==> src/rtl/lsu_ctrl.sv <==
// Load/store unit controller: decodes RISC-V load/store funct3, aligns lanes for a
// single-beat memory access and returns an extended, error-tagged response.
module lsu_ctrl #(
  parameter int DATA_W  = 32,
  parameter int ADDR_W  = 32,
  parameter int TIMEOUT = 0
) (
  input  logic                clk,
  input  logic                rst,
  input  logic                req_valid,
  output logic                req_ready,
  input  logic                req_write,
  input  logic [2:0]          req_funct3,
  input  logic [ADDR_W-1:0]   req_addr,
  input  logic [DATA_W-1:0]   req_wdata,
  output logic                rsp_valid,
  input  logic                rsp_ready,
  output logic [DATA_W-1:0]   rsp_rdata,
  output logic                rsp_err,
  output logic [1:0]          rsp_err_code,
  output logic                mem_read,
  output logic                mem_write,
  output logic [ADDR_W-1:0]   mem_address,
  output logic [DATA_W/8-1:0] mem_byte_enable,
  output logic [DATA_W-1:0]   mem_wdata,
  input  logic [DATA_W-1:0]   mem_rdata,
  input  logic                mem_resp
);

  localparam int BE_W  = DATA_W / 8;
  localparam int OFF_W = $clog2(BE_W);

  // Handshakes: a transfer happens on a rising edge where valid and ready are both high;
  // valid never depends on ready, and payloads hold while valid waits for ready.
  typedef enum logic [1:0] {IDLE, ACCESS, RESP} state_t;

  state_t              state;
  logic [ADDR_W-1:0]   addr_q;
  logic [2:0]          funct3_q;
  logic                write_q;
  logic [DATA_W-1:0]   wdata_q;
  logic [31:0]         wait_cnt;
  logic [OFF_W-1:0]    req_off;
  logic [OFF_W-1:0]    off_q;
  logic                illegal;
  logic                misaligned;

  function automatic logic [DATA_W-1:0] extend_load(input logic [DATA_W-1:0] d,
                                                    input logic [1:0] sz,
                                                    input logic zext);
    logic [6:0]        nbits;
    logic [DATA_W-1:0] mask;
    logic              sign;
    nbits = 7'd8 << sz;
    if (nbits > 7'(DATA_W)) nbits = 7'(DATA_W);
    mask = {DATA_W{1'b1}} << nbits;
    sign = !zext && (|(d & (DATA_W'(1) << (nbits - 7'd1))));
    return sign ? (d | mask) : (d & ~mask);
  endfunction

  always_comb begin
    req_off    = req_addr[OFF_W-1:0];
    illegal    = (req_write && req_funct3[2])
              || (DATA_W == 32 && req_funct3[1:0] == 2'b11)
              || (DATA_W == 32 && !req_write && req_funct3 == 3'b110);
    misaligned = (req_off & OFF_W'((4'd1 << req_funct3[1:0]) - 4'd1)) != '0;
  end

  assign off_q     = addr_q[OFF_W-1:0];
  assign req_ready = (state == IDLE);
  assign rsp_valid = (state == RESP);

  // Lane outputs are gated by state so reset clears them without waiting for an edge.
  assign mem_address     = (state == ACCESS) ? {addr_q[ADDR_W-1:OFF_W], {OFF_W{1'b0}}} : '0;
  assign mem_byte_enable = (state == ACCESS)
                         ? BE_W'((9'd1 << (4'd1 << funct3_q[1:0])) - 9'd1) << off_q : '0;
  assign mem_wdata       = (state == ACCESS) ? (wdata_q << {off_q, 3'b000}) : '0;

  always_ff @(posedge clk or negedge rst) begin
    if (!rst) begin
      state        <= IDLE;
      addr_q       <= '0;
      funct3_q     <= '0;
      write_q      <= 1'b0;
      wdata_q      <= '0;
      wait_cnt     <= '0;
      mem_read     <= 1'b0;
      mem_write    <= 1'b0;
      rsp_rdata    <= '0;
      rsp_err      <= 1'b0;
      rsp_err_code <= 2'd0;
    end else begin
      case (state)
        IDLE: begin
          if (req_valid) begin
            addr_q    <= req_addr;
            funct3_q  <= req_funct3;
            write_q   <= req_write;
            wdata_q   <= req_wdata;
            wait_cnt  <= '0;
            rsp_rdata <= '0;
            if (illegal) begin
              rsp_err      <= 1'b1;
              rsp_err_code <= 2'd2;
              state        <= RESP;
            end else if (misaligned) begin
              rsp_err      <= 1'b1;
              rsp_err_code <= 2'd1;
              state        <= RESP;
            end else begin
              rsp_err      <= 1'b0;
              rsp_err_code <= 2'd0;
              mem_read     <= !req_write;
              mem_write    <= req_write;
              state        <= ACCESS;
            end
          end
        end
        ACCESS: begin
          // A completion in the final wait cycle takes priority over the timeout.
          if (mem_resp) begin
            mem_read  <= 1'b0;
            mem_write <= 1'b0;
            rsp_rdata <= write_q ? '0
                       : extend_load(mem_rdata >> {off_q, 3'b000}, funct3_q[1:0], funct3_q[2]);
            state     <= RESP;
          end else begin
            wait_cnt <= wait_cnt + 32'd1;
            if (TIMEOUT != 0 && wait_cnt == 32'(TIMEOUT - 1)) begin
              mem_read     <= 1'b0;
              mem_write    <= 1'b0;
              rsp_err      <= 1'b1;
              rsp_err_code <= 2'd3;
              state        <= RESP;
            end
          end
        end
        RESP: begin
          if (rsp_ready) begin
            rsp_rdata    <= '0;
            rsp_err      <= 1'b0;
            rsp_err_code <= 2'd0;
            state        <= IDLE;
          end
        end
        default: state <= IDLE;
      endcase
    end
  end

endmodule

==> config.mk <==
export PLATFORM = asap7
export DESIGN_NAME = lsu_ctrl
export DESIGN_NICKNAME = d
export VERILOG_FILES = /design/src/rtl/lsu_ctrl.sv
export SDC_FILE = /design/constraint.sdc
export NUM_CORES = 1
export LEC_CHECK = 0
export BUFFER_PORTS_ARGS = -buffer_cell BUFx2_ASAP7_75t_R
export CAP_MARGIN = 25
export CORE_UTILIZATION = 40
export CORNER = WC
export CTS_CLUSTER_DIAMETER = 15
export CTS_CLUSTER_SIZE = 14
export DETAILED_ROUTE_END_ITERATION = 10
export GPL_TIMING_DRIVEN = 0
export PLACE_DENSITY = 0.68
export RECOVER_POWER = 50
export SLEW_MARGIN = 5
export SYNTH_ARGS = -nofsm -noshare
export SYNTH_HDL_FRONTEND = slang
export SYNTH_SLANG_ARGS = --single-unit
export TNS_END_PERCENT = 30
==> constraint.sdc <==
# times in ps, capacitances in fF
create_clock -name clk -period 390 [get_ports clk]
set_input_delay 39 -clock clk [delete_from_list [all_inputs] [get_ports clk]]
set_output_delay 39 -clock clk [all_outputs]
set_load 3 [all_outputs]
==> out/metrics.yaml, run 1 <==
status: "finished, violations left"
violations: "negative setup slack"
clockBufferDepth: 2
finalSetupTns_ps: -7263
grt_pass1_vias: 7774
synth_top_area_cell: "DFFASRHQNx1"
rows: 55
grt_pass1_wl_um: 4047
syn_area_per_cell_um2: 0.1341
synthMostInstantiatedCell: "AO21x1"
min_path_type: "in2reg"
critPathMaxFanout: 6
synthDistinctLibCells: 30
combPwrFrac_pct: 58.4
synth_warnings: 1
drc_errors: 0
area_delta_synth_final_pct: 49.67
fin_worst_skew_ps: 6.671
cts_max_level: 3
hold_violations: 0
ys_top_cells_by_count: "140 x AO21x1, 107 x DFFASRHQNx1, 96 x NOR2x1"
pwr-share-seq_pct: 30.4
vias: 8227
rsz0062_at_grt: "yes"
p_clk_share_pct: 11.2
maxCapViolations: 0
cp_cell_sequence: "BUFx6f > BUFx12f > BUFx12f > NAND2x2 > OA211x2 > AO21x1 > AND2x2 > BUFx6f"
syn_inst: 672
min_period_ps: 507.3
core_area_um2: 222.1
p_leak_nw: 1702
cpPeakStageDelay_ps: 105
slew_headroom_pct: 11.19
wl_per_cell_um: 2.121
seq_area_frac_synth_pct: 45.02
peakVddDrop_mv: 3.562
layout_worst_path_cycle_share_pct: 130.1
vias_per_cell: 6.483
dr.pass1.iters: 4
intPower_mw: 0.8087
finalNetCount: 1259
clock.fmax_mhz: 1971
grt_overflow: 0
place_ws_ps: -90.80
netSwitchingFraction_pct: 39.08
required_ps: 351
ys_ff_latch: 107
antenna_cells: 0
async_flop_share_pct: 100.0
clock_latency_ps: 98
io-pin-count: 212
dr.first_iter.drc_count: 187
path_clk_slew_ps: 47
yosys.area.top_type_share_pct: 45.02
grt_max_degree: 40
slowest_stage: "DFFASRHQNx1"
p_sw_mw: 0.5199
grt_usage_pct: 11.17
synth-main-ff-cell: "DFFASRHQNx1"
syn_area_um2: 90.09
cts_buffers: 9
hpwl_um: 1936
clkSinkCount: 107
path_class: "reg2out"
cp_data_arrival_time_ps: 468
ant_nets: 0
fin_ws_ps: -117.3
synthTopCellsByArea: "DFFASRHQNx1 45%, AO21x1 14%, NOR2x1 9.3%"
die_width_um: 17.01
port-buffer-count: 209
start_util_pct: 40.56
die_area_um2: 289.2
cts_tree: "done"
endpoint_kind: "output port"
worstMarginPinSlew_ps: 284.2
setup_viol: 97
setup.worst_path.start_class: "flip-flop"
cts_root_buffer: "BUFx4"
place.gp.congestion: 0.5998
die_h_um: 17.01
p_per_area_nw_per_um2: 9866
wl_um: 2692
slew_violations: 0
drive_gt1_share_pct: 50.47
[cell families after synthesis]
group	after synthesis	share of synthesized area (%)
other	2	0.09710
xor gates and xnor gates	1	0.1780
AOI/OAI and AO/OA	231	26.28
DFF	107	45.02
and+or+nand+nor	207	20.21
buffers and inverters	124	8.205
[sequential cells by signal, indices dropped and copies added, names as in the netlist]
register and cells:
rsp_err 1, addr_q 32, rsp_rdata 32, wdata_q 32, mem_read 1, funct3_q 3, state 2, write_q 1
rsp_err_code 2, mem_write 1
[what timing repair did]
item                                    CTS  global route
endpoints found under the hold margin   118             1
gates cloned                              4             1
pin swaps                                13             6
setup buffers                            14             3
hold buffers                            132             1
endpoints found under the setup margin  143           151
[routing by layer]
| layer | up-vias | global-route usage [%] | wire, µm |
|---|---|---|---|
| M1 | 3085 | - | - |
| M2 | 4426 | 24.86 | 924 |
| M6 | 0 | 0 | 0 |
| M3 | 621 | 23.28 | 1325 |
| M7 | - | 0 | 0 |
| M4 | 95 | 4.331 | 371 |
| M5 | 0 | 2.037 | 71 |
[layout make-up]
cell class / count / area [µm²]
Buffer: 51 / 8.019
Sequential cell: 107 / 40.56
Multi-Input combinational cell: 439 / 43.13
Clock buffer: 12 / 1.502
Timing Repair Buffer: 366 / 30.03
Fill cell: 1240 / 87.29
Tie cell: 109 / 4.768
Inverter: 71 / 3.251
Tap cell: 110 / 3.208
Clock inverter: 4 / 0.3645
[power by group through the flow]
stage / clock [mW] / sequential, mW / combinational [mW]
6_report: 0.149 / 0.404 / 0.777
5_1_grt: 0.157 / 0.409 / 0.808
4_1_cts: 0.150 / 0.401 / 0.749
3_5_place_dp: 0 / 0.404 / 0.627
3_3_place_gp: 0 / 0.405 / 0.622
2_1_floorplan: 0 / 0.396 / 0.506
[critical path: cells and delay by family (launching register included)]
family	cells	cell delay, ps
buf+inv	4	125
flops	1	105
compound gates	2	89
simple gates	2	45
[final timing paths]
path	slack [ps]	start	cells past startpoint	endpoint
max	-117	addr_q[1]	8	mem_wdata[23]
min	9	mem_rdata[17]	4	rsp_rdata[9]
max reg2reg	-103	addr_q[1]	10	rsp_rdata[31]
min reg2reg	81	rsp_err_code[0]	1	rsp_err_code[0]
max in group asynchronous	73	rst	6	addr_q[7]
min in group asynchronous	75	rst	5	rsp_rdata[19]
[per-stage QoR]
step / instance area [µm²] / cells / hold slack (ps) / power [mW] / utilization, %
after detailed placement: 114.0 / 1100 / 63.85 / 1.031 / 51.34
after floorplan: 94.90 / 779 / 10.75 / 0.9022 / -
after global placement: 113.3 / 1098 / 75.14 / 1.027 / 51.03
after CTS: 133.5 / 1264 / 0.05700 / 1.300 / 60.08
final: 134.8 / 1269 / 8.522 / 1.330 / 60.70
after global routing: 134.8 / 1269 / 0.4495 / 1.373 / 60.70
[layout by cell type, fill, tap and decap left out, drive strengths merged]
cell	instances
INV	75
DFFASRHQN	107
OAI22	10
OA211	35
OA21	12
TIEHI	107
OR4	1
AOI21	1
AO32	2
NOR2	96
AND2	65
AND4	2
AND3	15
OR3	1
AO221	8
TIELO	2
AO21	140
OR2	7
NAND2	20
AOI211	1
XOR2	1
OAI21	4
AO22	18
BUF	429
No activity file was read; power rests on OpenSTA's default activity.
==> run 2: changes to the inputs <==
- CTS_BUF_LIST: not set -> BUFx8_ASAP7_75t_R
- REMOVE_ABC_BUFFERS: not set -> 1
==> run 2 against run 1 <==
Effect of this change:
- the run still ends with negative setup slack unresolved
- wire length decreased by 8.4%
- worst hold slack got worse by 3.3 ps
- sequential share of layout area increased by 0.16 points
- clock-buffer cell count decreased by 3
- critical path type is now reg2reg
==> out/metrics.yaml, run 2 (same netlist as run 1, synthesis figures left out) <==
finalNetCount: 1198  # -4.8%
antenna_cells: 0  # unchanged
place_ws_ps: -268.4  # -177.6 ps
fin_total_pwr_mw: 1.397  # +5.0%
hold_violations: 0  # unchanged
die_width_um: 17.01  # unchanged
core_area_um2: 222.1  # unchanged
ant_nets: 0  # unchanged
grt_pass1_vias: 7452  # -4.1%
vias_per_cell: 6.481  # about the same
dr_wl_m4_um: 302  # -19%
die_h_um: 17.01  # unchanged
critPathMaxFanout: 6  # unchanged
hpwl_um: 1697  # -12%
dr.pass1.iters: 4  # unchanged
m3WireLength_um: 1155  # -13%
finalSetupTns_ps: -8279  # -1016 ps
drive_gt1_share_pct: 47.27  # -3.2 points
clkSinkCount: 107  # unchanged
place.gp.congestion: 0.5480  # -8.6%
slew_headroom_pct: 3.846  # -7.3 points
fin_worst_skew_ps: 5.799  # -0.8717 ps
required_ps: 463  # +112 ps
clock.fmax_mhz: 2021  # +2.5%
layout_worst_path_cycle_share_pct: 126.9  # -3.2 points
cts_root_buffer: "BUFx8"
clock_latency_ps: 81  # -16 ps
wl_um: 2467  # -8.4%
reg_top3: "addr_q: 32 flops, rsp_rdata: 32 flops, wdata_q: 32 flops"
wl_per_cell_um: 2.042  # -3.7%
worstMarginPinSlew_ps: 307.7  # +23.51 ps
port-buffer-count: 209  # unchanged
endpoint_kind: "flip-flop"
stdcell_count: 1208  # -4.8%
min_period_ps: 494.9  # -12.38 ps
area_delta_synth_final_pct: 48.87
p_leak_nw: 1733  # +1.8%
start_util_pct: 40.56  # unchanged
status: "finished, violations left"
dr.first_iter.drc_count: 147  # -21%
grt_overflow: 0  # unchanged
cp_data_arrival_time_ps: 568  # +100 ps
die_area_um2: 289.2  # unchanged
fin_ws_ps: -104.9  # +12.38 ps
maxCapViolations: 0  # unchanged
io-pin-count: 212  # unchanged
peakVddDrop_mv: 3.466  # -2.7%
cts_buffers: 9  # unchanged
min_path_type: "in2reg"
path_class: "reg2reg"
slew_violations: 0  # unchanged
cts_tree: "done"
cts_max_level: 3  # unchanged
grt_usage_pct: 10.34  # -0.83 points
p_per_area_nw_per_um2: 10410  # +5.5%
place_inst: 1080  # -1.8%
path_clk_slew_ps: 36  # -11 ps
clockBufferDepth: 2  # unchanged
drc_errors: 0  # unchanged
wl_m2_um: 901  # -2.5%
most-common-layout-cells: "213 x BUFx2, 139 x AO21x1, 107 x DFFASRHQNx1, 107 x TIEHIx1, 90 x NOR2x1"
grt_max_degree: 45  # +13%
setup_viol: 129  # +33%
setup.worst_path.start_class: "flip-flop"
grt_pass1_wl_um: 3804  # -6.0%
vias: 7829  # -4.8%
rows: 55  # unchanged
final_common_cell: "BUFx2"
violations: "negative setup slack"
rsz0062_at_grt: "yes"
==> run 2: cell types whose count changed in the layout (fill, tap and decap cells not counted), sizes merged <==
cell,previous run,this run
BUF,429,363
CKINVDC,0,3
AND2,65,66
OR3,1,2
==> run 2: final timing paths <==
| path | slack (ps) | start | depth (start not counted) | endpoint |
|---|---|---|---|---|
| min in group asynchronous | 34 | rst | 3 | rsp_rdata[28] |
| worst max register to register | -105 | addr_q[1] | 10 | rsp_rdata[19] |
| worst min register to register | 83 | rsp_rdata[12] | 1 | rsp_rdata[12] |
| worst max-delay path | -105 | addr_q[1] | 10 | rsp_rdata[19] |
| worst min-delay path | 5 | req_addr[8] | 3 | addr_q[8] |
| max in group asynchronous | 245 | rst | 3 | addr_q[16] |
==> run 2: layer usage <==
metal	part of all wire [%]	global-route usage (%)
M2	37	23.63
M3	47	20.18
M4	12	3.781
M5	4.3	3.276
M6	0	0
M7	0	0
==> run 2: layout make-up <==
| class | instances | area, µm² |
|---|---|---|
| sequential | 107 | 40.56 |
| timing repair buffer | 354 | 35.75 |
| clock buffer | 9 | 1.575 |
| tap | 110 | 3.208 |
| clock inverter | 7 | 1.414 |
| fill | 1143 | 88.00 |
| inverter | 71 | 3.295 |
| tie | 109 | 4.768 |
| multi-input combinational | 441 | 43.55 |
==> run 2: report_power, final <==
part / total, mW / switching (mW) / internal, mW
Clock: 0.176 / 0.103 / 0.0730
Sequential: 0.403 / 0.0704 / 0.332
Combinational: 0.817 / 0.362 / 0.454
Total: 1.40 / 0.535 / 0.860
==> run 2: timing repair <==
item	4_1_cts	5_1_grt
hold endpoints to repair	73	0
endpoints found under the setup margin	163	144
gates cloned	6	0
pin swaps	43	23
gates resized for setup	171	37
setup buffers	39	15
hold buffers	52	0
==> run 2: per-stage QoR <==
stage          instance area [µm²]  util [%]  hold slack, ps
2_1_floorplan                90.48         -           10.75
5_1_grt                      134.1     60.38           1.629
3_3_place_gp                 108.9     49.04           75.07
3_5_place_dp                 114.5     51.53           56.53
4_1_cts                      132.3     59.55           3.589
6_report                     134.1     60.38           5.197
==> run 2: worst max-delay path, stage by stage (launching register included) <==
cell and delay (ps):
DFFASRHQNx1 102, BUFx6f 38, BUFx6f 26, BUFx6f 26
AND2x4 26, AO21x1 36, AO32x1 46, OA211x2 70
BUFx6f 42, AO21x1 34, AO22x2 40
==> run 3: changes to the inputs <==
- CORE_UTILIZATION: 40 -> 36
- PLACE_DENSITY: 0.68 -> not set
==> run 3 against run 2 <==
Effect of this change:
- the flow still finishes with violations (negative setup slack)
- core utilization is 5.0 points lower
- first-iteration DRC count is 2.0% higher
- setup slack worse by 2.9 ps
- critical path type unchanged
- largest cell class unchanged
- highest routed layer unchanged
==> out/metrics.yaml, run 3 (same netlist as run 1, synthesis figures left out) <==
grt_pass1_vias: 7508  # +0.75%
hold_violations: 0  # unchanged
setup_viol: 142  # +10%
cts_root_buffer: "BUFx8"
hpwl_um: 1744  # +2.8%
dr_wl_m4_um: 264  # -13%
p_clk_share_pct: 12.9  # +0.3 points
top_layer_used: "M5"
p_per_area_nw_per_um2: 10420  # about the same
place.gp.congestion: 0.5420  # -1.1%
n_fill_cell: 1351  # +18%
critPathMaxFanout: 8  # +2
path_buf_inv: 6  # +2
drive_gt1_share_pct: 49.01  # +1.7 points
cts_tree: "done"
seq_area_um2: 40.56  # unchanged
path_class: "reg2reg"
required_ps: 463  # about the same
fin_total_pwr_mw: 1.425  # +2.1%
netSwitchingFraction_pct: 38.46  # +0.14 points
utilization_pct: 55.41  # -5.0 points
grt_overflow: 0  # unchanged
drc_errors: 0  # unchanged
cts_max_level: 3  # unchanged
clock_latency_ps: 82  # about the same
port-buffer-count: 209  # unchanged
intPower_mw: 0.8752  # +1.8%
whs_ps: 7.000  # +1.803 ps
cp_data_arrival_time_ps: 571  # +3 ps
min_path_type: "in2reg"
area_delta_synth_final_pct: 51.87
vias_per_cell: 6.423  # -0.90%
clock.fmax_mhz: 2009  # -0.59%
setup.worst_path.start_class: "flip-flop"
finalNetCount: 1212  # +1.2%
finalSetupTns_ps: -9331  # -1052 ps
grt_pass1_wl_um: 3955  # +4.0%
combPwrFrac_pct: 58.6  # about the same
p_sw_mw: 0.5482  # +2.4%
critPathTopFamily: "compound AO/OA/AOI/OAI gates"
slew_violations: 0  # unchanged
worstMarginPinSlew_ps: 281.7  # -25.95 ps
die_width_um: 17.82  # +4.8%
layout_worst_path_cycle_share_pct: 127.7  # +0.76 points
stdcell_area_um2: 136.8  # +2.0%
final_common_cell: "BUFx2"
dr.first_iter.drc_count: 150  # +2.0%
rows: 58  # +5.5%
grt_max_degree: 39  # -13%
core_area_um2: 246.9  # +11%
ant_nets: 0  # unchanged
multi_input_area_um2: 43.77  # +0.50%
io-pin-count: 212  # unchanged
path_clk_slew_ps: 33  # -3 ps
m3WireLength_um: 1237  # +7.1%
vias: 7887  # +0.74%
rsz0062_at_grt: "yes"
maxCapViolations: 0  # unchanged
wl_m2_um: 999  # +11%
peakVddDrop_mv: 3.115  # -10%
violations: "negative setup slack"
pwr-share-seq_pct: 28.5  # -0.4 points
slowest_stage: "DFFASRHQNx1"
most-common-layout-cells: "223 x BUFx2, 139 x AO21x1, 107 x DFFASRHQNx1, 107 x TIEHIx1, 79 x NOR2x1"
status: "finished, violations left"
cts_buffers: 9  # unchanged
placed_cell_area_um2: 115.1  # +0.53%
p_leak_nw: 1794  # +3.5%
slew_headroom_pct: 11.95  # +8.1 points
start_util_pct: 36.48  # -4.1 points
cpMostUsedCell: "BUFx12f"
antenna_cells: 0  # unchanged
reg_top3: "addr_q: 32 flops, rsp_rdata: 32 flops, wdata_q: 32 flops"
grt_usage_pct: 9.760  # -0.58 points
fin_worst_skew_ps: 6.204  # +0.4055 ps
wl_per_cell_um: 2.118  # +3.7%
wl_um: 2601  # +5.4%
fin_ws_ps: -107.9  # -2.946 ps
die_h_um: 17.82  # +4.8%
min_period_ps: 497.9  # +2.946 ps
cpPeakStageDelay_ps: 96  # -6 ps
dr.pass1.iters: 4  # unchanged
endpoint_kind: "flip-flop"
clkSinkCount: 107  # unchanged
die_area_um2: 317.5  # +9.8%
clockBufferDepth: 2  # unchanged
cp_cell_sequence: "BUFx6f > BUFx12f > BUFx12f > INVx11 > AND2x6 > BUFx12f > AO32x1 > OA211x2 > BUFx6f > AO21x1 > AO22x2"
run 3: cell types whose count changed in the layout (fill, tap and decap cells not counted), moves of 2 or more:
| cell | change |
|---|---|
| AND2x2 | +4 |
| BUFx3 | -11 |
| NOR2x2 | +11 |
| INVx5 | -2 |
| BUFx4f | +2 |
| CKINVDCx10 | +2 |
| NOR2x1 | -11 |
| BUFx6f | +13 |
| AND2x4 | -5 |
| BUFx2 | +10 |
run 3: tightest hold or removal path: cells and delay by family:
family | cells | cell delay (ps)
and+or+nand+nor | 1 | 28
AOI/OAI and AO/OA | 1 | 26
buffers and inverters | 1 | 23
run 3: power by group through the flow:
stage               Clock (mW)  Sequential [mW]  Combinational, mW
finish                   0.184            0.406              0.835
global route             0.192            0.412              0.873
floorplan                    0            0.430              0.460
CTS                      0.187            0.404              0.804
detailed placement           0            0.411              0.630
global placement             0            0.445              0.571
run 3: what timing repair did:
item | in CTS | in global routing
resized for setup | 162 | 63
pin swaps | 21 | 13
hold buffers | 54 | 0
endpoints found under the setup margin | 168 | 163
cloned | 8 | 0
setup buffers | 60 | 5
endpoints found under the hold margin | 88 | 0
run 3: metal layers:
metal / vias to the layer above / GRT usage (%)
M6: 0 / 0
M4: 112 / 3.556
M1: 2993 / -
M3: 485 / 19.54
M7: - / 0
M2: 4297 / 21.96
M5: 0 / 2.779
run 3: worst paths after layout:
check / depth (start not counted) / start / slack, ps / to
min: 3 / req_wdata[7] / 7 / wdata_q[7]
min in group asynchronous: 3 / rst / 22 / wdata_q[1]
min reg2reg: 1 / rsp_err_code[1] / 81 / rsp_err_code[1]
max: 11 / addr_q[0] / -108 / rsp_rdata[18]
max reg2reg: 11 / addr_q[0] / -108 / rsp_rdata[18]
max in group asynchronous: 4 / rst / 156 / addr_q[21]
run 3: through the flow:
| step | setup slack (ps) | instances |
|---|---|---|
| after floorplan | -605.9 | 726 |
| after global placement | -789.2 | 1051 |
| after detailed placement | -274.6 | 1089 |
| after global routing | -121.6 | 1228 |
| final | -107.9 | 1228 |
| after CTS | -104.6 | 1223 |
run 3: area by class of cell:
cell class	count	area share, %
tap	116	2.472
sequential	107	29.65
multi-input combinational	440	31.99
clock inverter	7	1.247
tie	109	3.485
clock buffer	9	1.151
inverter	71	2.419
timing repair buffer	369	27.59
